==> config.mk <==
export PLATFORM = asap7
export DESIGN_NAME = seq_shift_right
export DESIGN_NICKNAME = d
export VERILOG_FILES = /design/src/rtl/shift_pkg.sv /design/src/rtl/shift_right_step.sv /design/src/rtl/seq_shift_right.sv
export SDC_FILE = /design/constraint.sdc
export NUM_CORES = 1
export LEC_CHECK = 0
export BUFFER_PORTS_ARGS = -buffer_cell BUFx3_ASAP7_75t_R
export CAP_MARGIN = 10
export CORE_MARGIN = 1.2
export CORE_UTILIZATION = 55
export CORNER = BC
export DETAILED_ROUTE_END_ITERATION = 16
export GPL_ROUTABILITY_DRIVEN = 0
export PLACE_DENSITY_LB_ADDON = 0.3
export SYNTH_ARGS = -nofsm -noshare
export SYNTH_HDL_FRONTEND = slang
export SYNTH_SLANG_ARGS = --single-unit
==> constraint.sdc <==
# times in ps, capacitances in fF
create_clock -name clk -period 550 [get_ports clk]
set_clock_uncertainty 5 [all_clocks]
set_input_delay 55 -clock clk [delete_from_list [all_inputs] [get_ports clk]]
set_output_delay 55 -clock clk [all_outputs]
set_load 2 [all_outputs]
==> src/rtl/shift_pkg.sv <==
// Shared constants and state encoding for the iterative right shifter.
package shift_pkg;

  localparam int unsigned SHIFT_WIDTH = 32;
  localparam int unsigned SHIFT_AMT_W = 5;

  typedef enum logic [1:0] {IDLE, SHIFT, DONE} shift_state_t;

endpackage

==> src/rtl/shift_right_step.sv <==
// One power-of-two stage of a right shifter: shifts by 2^i_stage, filling
// vacated upper bits with i_fill, or passes data through when disabled.
module shift_right_step
  import shift_pkg::*;
#(
  parameter  int unsigned WIDTH = SHIFT_WIDTH,
  localparam int unsigned AMT_W = $clog2(WIDTH)
) (
  input  logic [WIDTH-1:0] i_data,
  input  logic [AMT_W-1:0] i_stage,
  input  logic             i_fill,
  input  logic             i_enable,
  output logic [WIDTH-1:0] o_data_c
);

  logic [AMT_W-1:0] w_dist;
  logic [WIDTH-1:0] w_fill_mask;

  // 2^stage never exceeds WIDTH/2, so it fits in AMT_W bits.
  assign w_dist      = AMT_W'(1) << i_stage;
  assign w_fill_mask = ~({WIDTH{1'b1}} >> w_dist);

  assign o_data_c = i_enable ? ((i_data >> w_dist) | (i_fill ? w_fill_mask : '0))
                             : i_data;

endmodule

==> src/rtl/seq_shift_right.sv <==
// Iterative logical/arithmetic right shifter, one power-of-two stage per clock.
// Define SEQ_SHIFT_SKIP_EN to visit only the set bits of the shift amount.
module seq_shift_right
  import shift_pkg::*;
#(
  parameter  int unsigned WIDTH = SHIFT_WIDTH,
  localparam int unsigned AMT_W = $clog2(WIDTH)
) (
  input  logic             clk,
  input  logic             reset,
  input  logic             in_valid,
  output logic             in_ready,
  input  logic [WIDTH-1:0] in_data,
  input  logic [AMT_W-1:0] in_amount,
  input  logic             in_arith,
  output logic             out_valid,
  input  logic             out_ready,
  output logic [WIDTH-1:0] out_data
);

  shift_state_t     r_state;
  shift_state_t     w_state_nxt;
  logic [WIDTH-1:0] r_data;
  logic [WIDTH-1:0] r_out;
  logic [AMT_W-1:0] r_amt;
  logic             r_fill;
  logic             w_accept;
  logic             w_last;
  logic             w_step_en;
  logic [AMT_W-1:0] w_step_idx;
  logic [WIDTH-1:0] w_step;

  assign w_accept = in_valid && in_ready;
  assign out_data = r_out;

`ifdef SEQ_SHIFT_SKIP_EN
  // Stage selection: lowest remaining set bit of the amount.
  always_comb begin
    w_step_idx = '0;
    for (int i = int'(AMT_W) - 1; i >= 0; i--) begin
      if (r_amt[i]) w_step_idx = AMT_W'(i);
    end
  end

  assign w_step_en = (r_amt != '0);
  assign w_last    = ((r_amt & (r_amt - AMT_W'(1))) == '0);
`else
  logic [AMT_W-1:0] r_stage;

  assign w_step_idx = r_stage;
  assign w_step_en  = r_amt[r_stage];
  assign w_last     = (r_stage == AMT_W'(AMT_W - 1));
`endif

  shift_right_step #(
    .WIDTH (WIDTH)
  ) u_step (
    .i_data   (r_data),
    .i_stage  (w_step_idx),
    .i_fill   (r_fill),
    .i_enable (w_step_en),
    .o_data_c (w_step)
  );

  // State register.
  always_ff @(posedge clk or posedge reset) begin
    if (reset) r_state <= IDLE;
    else       r_state <= w_state_nxt;
  end

  // Next-state logic.
  always_comb begin
    w_state_nxt = r_state;
    case (r_state)
      IDLE: begin
        if (in_valid) begin
`ifdef SEQ_SHIFT_SKIP_EN
          w_state_nxt = (in_amount == '0) ? DONE : SHIFT;
`else
          w_state_nxt = SHIFT;
`endif
        end
      end
      SHIFT:   if (w_last) w_state_nxt = DONE;
      DONE:    if (out_ready) w_state_nxt = IDLE;
      default: w_state_nxt = IDLE;
    endcase
  end

  // Handshake outputs decoded from state.
  always_comb begin
    in_ready  = (r_state == IDLE);
    out_valid = (r_state == DONE);
  end

  // Datapath: capture operands at accept, step in SHIFT, latch result on exit.
  always_ff @(posedge clk or posedge reset) begin
    if (reset) begin
      r_data  <= '0;
      r_out   <= '0;
      r_amt   <= '0;
      r_fill  <= 1'b0;
`ifndef SEQ_SHIFT_SKIP_EN
      r_stage <= '0;
`endif
    end else begin
      case (r_state)
        IDLE: begin
          if (w_accept) begin
            r_data <= in_data;
            r_amt  <= in_amount;
            r_fill <= in_arith & in_data[WIDTH-1];
`ifdef SEQ_SHIFT_SKIP_EN
            if (in_amount == '0) r_out <= in_data;
`else
            r_stage <= '0;
`endif
          end
        end
        SHIFT: begin
          r_data <= w_step;
`ifdef SEQ_SHIFT_SKIP_EN
          r_amt <= r_amt & (r_amt - AMT_W'(1));
`else
          r_stage <= r_stage + AMT_W'(1);
`endif
          if (w_last) r_out <= w_step;
        end
        default: ;
      endcase
    end
  end

endmodule

==> metrics.md <==
| Metric | Value |
|---|---|
| Int Power | roughly 0.0012 W |
| Slew Limit Fails | 0 |
| RSZ-0062 raised after global routing | false |
| CTS clock-pin slew for the worst setup and hold paths | 18 ps |
| Worst-skew pair later-pin latency | approximately 50 ps |
| P_sw | ~0.00097 W |
| Sequential area share after synthesis | 0.3382 |
| Netlist cell types | 36 |
| Critical Path End Type | register |
| Crit path kind | reg -> reg |
| Clock Power Share | 0.065 |
| Worst EP required | 579 ps |
| Most used flip-flop cell after synthesis | DFFASRHQNx1 |
| Final Hold Fails | 0 |
| Post-DP Area | between 90 and 100 um^2 |
| Total length of routed wires | between 2 and 2.5 mm |
| CTS tree | built |
| Number of max-cap violations | 0 |
| Row cnt | 45 |
| Finished Cell Area | 96.04 um^2 |
| Height of the die | 14.93 um |
| PD cells | between 20,000 and 25,000 nW/um^2 |
| I/O pin count | between 70 and 80 |
| Crit path DAT | 450 ps |
| Critical Path Fanout Max | 31 |
| IO buf count | 75 |
| Commonest non-fill, non-tap cells in the layout | BUFx3, AO21x1, DFFASRHQNx1, TIEHIx1, INVx1 |
| Iteration-0 DRC Markers | 248 |
| Final routed DRC violation total | 0 |
| YS warnings | 1 |
| Leading cell type in the layout, fill and taps excluded | BUFx3 |
| Hold buffers post-CTS | 0 |
| Area of the die | 222.8 um^2 |
| Worst Path Buf+Inv | 1 |
| Crit path cell chain | INVx1, AO21x1, OR3x1, NAND2x1, AND3x1, AO21x1, OA211x2 |
| Post-route setup TNS | 0 ps |
| Max stage delay on crit path | slightly below 100 ps |
| Post-synthesis register bit count | 77 |
| Pleak | 50.21 nW |
| Via count | between 7,000 and 8,000 |
| Status | finished clean |
| First-pass GRT wire length | roughly 3.5 mm |
| Flop-to-flop setup slack | ~130 ps |
| Post-DP HPWL | between 1.5 and 2 mm |
| Setup Viol. Count Final | 0 |
| Total core area | between 150 and 200 um^2 |
| Slowest stage cell on the critical path | NAND2x1 |
| TritonRoute pass-1 iters | 4 |
| Final Util | 0.6337 |
| Clock sinks | 77 |
| Worst VDD drop | a little under 7 mV |
| Area grow syn2layout | 11.29% |
| Width of the die | approximately 15 um |
| Async SR Flop Fraction | 1.000 |
| CP Launch Type | register |
| Syn Inst Count | approximately 690 |
| DR vias/cell | roughly 8.4 |
| CP most frequent cell | AO21x1 |
| HP Class | in -> reg |
| Gr ovfl total | 0 |
| Comb pwr share | 0.694 |
| Final setup margin | around 130 ps |
| Worst-Margin Slew | 197.1 ps |
| Part of the power in registers | 0.241 |
| Post-cts resize count | 0 |
| Pre-CTS setup slack | 147.4 ps |
| Drt wl/cell | roughly 2.5 um |
| Post-CTS Setup Bufs | 0 |
| Root buf cell | BUFx4 |
| Final period util | 0.7655 |
| Slew margin rel. | 0.3842 |
| CP top delay family | simple AND/OR/NAND/NOR gates |
| CTS Buffer Depth | 2 |
| Post-Synthesis Mean Instance Area | 0.1256 um^2 |
| Vias in the first global route | around 6,600 |
| Crit path time final | 421.0 ps |
| Initial core utilization | 0.5694 |
| Sw frac | 0.4577 |
| Nets | ~840 |
| Max Fclk | around 2400 MHz |
| Largest net degree at the start of global routing | between 50 and 60 |
| Synthesized area | between 80 and 90 um^2 |
| Num CTS Buffers | 9 |
| H-tree depth | 3 |
| Share of cells above drive strength 1 | 0.3033 |
| Ant. Diodes | 0 |
| Global Route Usage Sum | 0.1199 |
| Final antenna-violating net count | 0 |
power by group through the flow:
| stage | registers (W) | clock network [W] | logic [W] |
|---|---|---|---|
| floorplan | 0.000465 | 0 | 0.00133 |
| global placement | 0.000512 | 0 | 0.00144 |
| detailed placement | 0.000513 | 0 | 0.00145 |
| CTS | 0.000508 | 0.000139 | 0.00145 |
| global route | 0.000516 | 0.000146 | 0.00152 |
| finish | 0.000511 | 0.000139 | 0.00147 |
worst paths after layout:
check | start | endpoint | cells after the start
worst max register to register | r_stage[1] | r_data[16] | 7
max in group asynchronous | reset | r_amt[1] | 3
worst min-delay path | in_amount[2] | r_amt[2] | 2
worst min register to register | out_data[24] | out_data[24] | 1
min in group asynchronous | reset | r_data[3] | 2
worst max-delay path | r_stage[1] | r_data[16] | 7
logic make-up after synthesis:
group	count (synthesis)	synth area share
buffers and inverters	131	0.09225
other	1	0.0005068
AO/OA/AOI/OAI	240	0.3176
AND/OR/NAND/NOR	238	0.2514
flip-flops	77	0.3382
flip-flops by register name, indices dropped and copies added (netlist names):
register / flops
r_data: 32
r_state: 2
out_data: 32
r_stage: 5
r_fill: 1
r_amt: 5
through the flow:
stage / cells / power, W / hold WS [ps]
after global placement: 873 / 0.001949 / 33.41
after CTS: 888 / 0.002101 / 11.96
after detailed placement: 873 / 0.001963 / 33.92
final: 888 / 0.002124 / 12.56
after global routing: 888 / 0.002183 / 10.31
after floorplan: 763 / 0.001792 / 32.25
synthesized netlist by cell type, types with 13 or more instances:
cell type     n  area share
OR2x2        16       0.016
BUFx2        45       0.038
AO21x1       77       0.078
AOI21x1      13       0.018
OAI21x1      16       0.022
OA21x2       39       0.046
OR3x1        29       0.029
NOR2x1       23       0.023
NAND2x1      55       0.056
INVx1        71       0.036
AND4x1       17       0.020
OR4x1        21       0.025
OA211x2      40       0.054
DFFASRHQNx1  77        0.34
AND2x2       33       0.033
AND3x1       39       0.040
layout make-up:
class	instances	area, um^2
Clock inverter	3	0.2333
Tie cell	77	3.368
Tap cell	90	2.624
Inverter	71	3.120
Multi-Input combinational cell	478	49.11
Fill cell	868	55.52
Sequential cell	77	29.19
Timing Repair Buffer	80	6.998
Clock buffer	12	1.400
layer usage:
layer	track usage	up-vias	routed length [um]
M1	-	2586	-
M2	0.2862	4031	764
M3	0.2331	736	1066
M4	0.02849	77	311
M5	0.03714	0	79
M6	0	0	0
M7	0	-	0
Note: power is estimated with default switching activity, not from simulation.
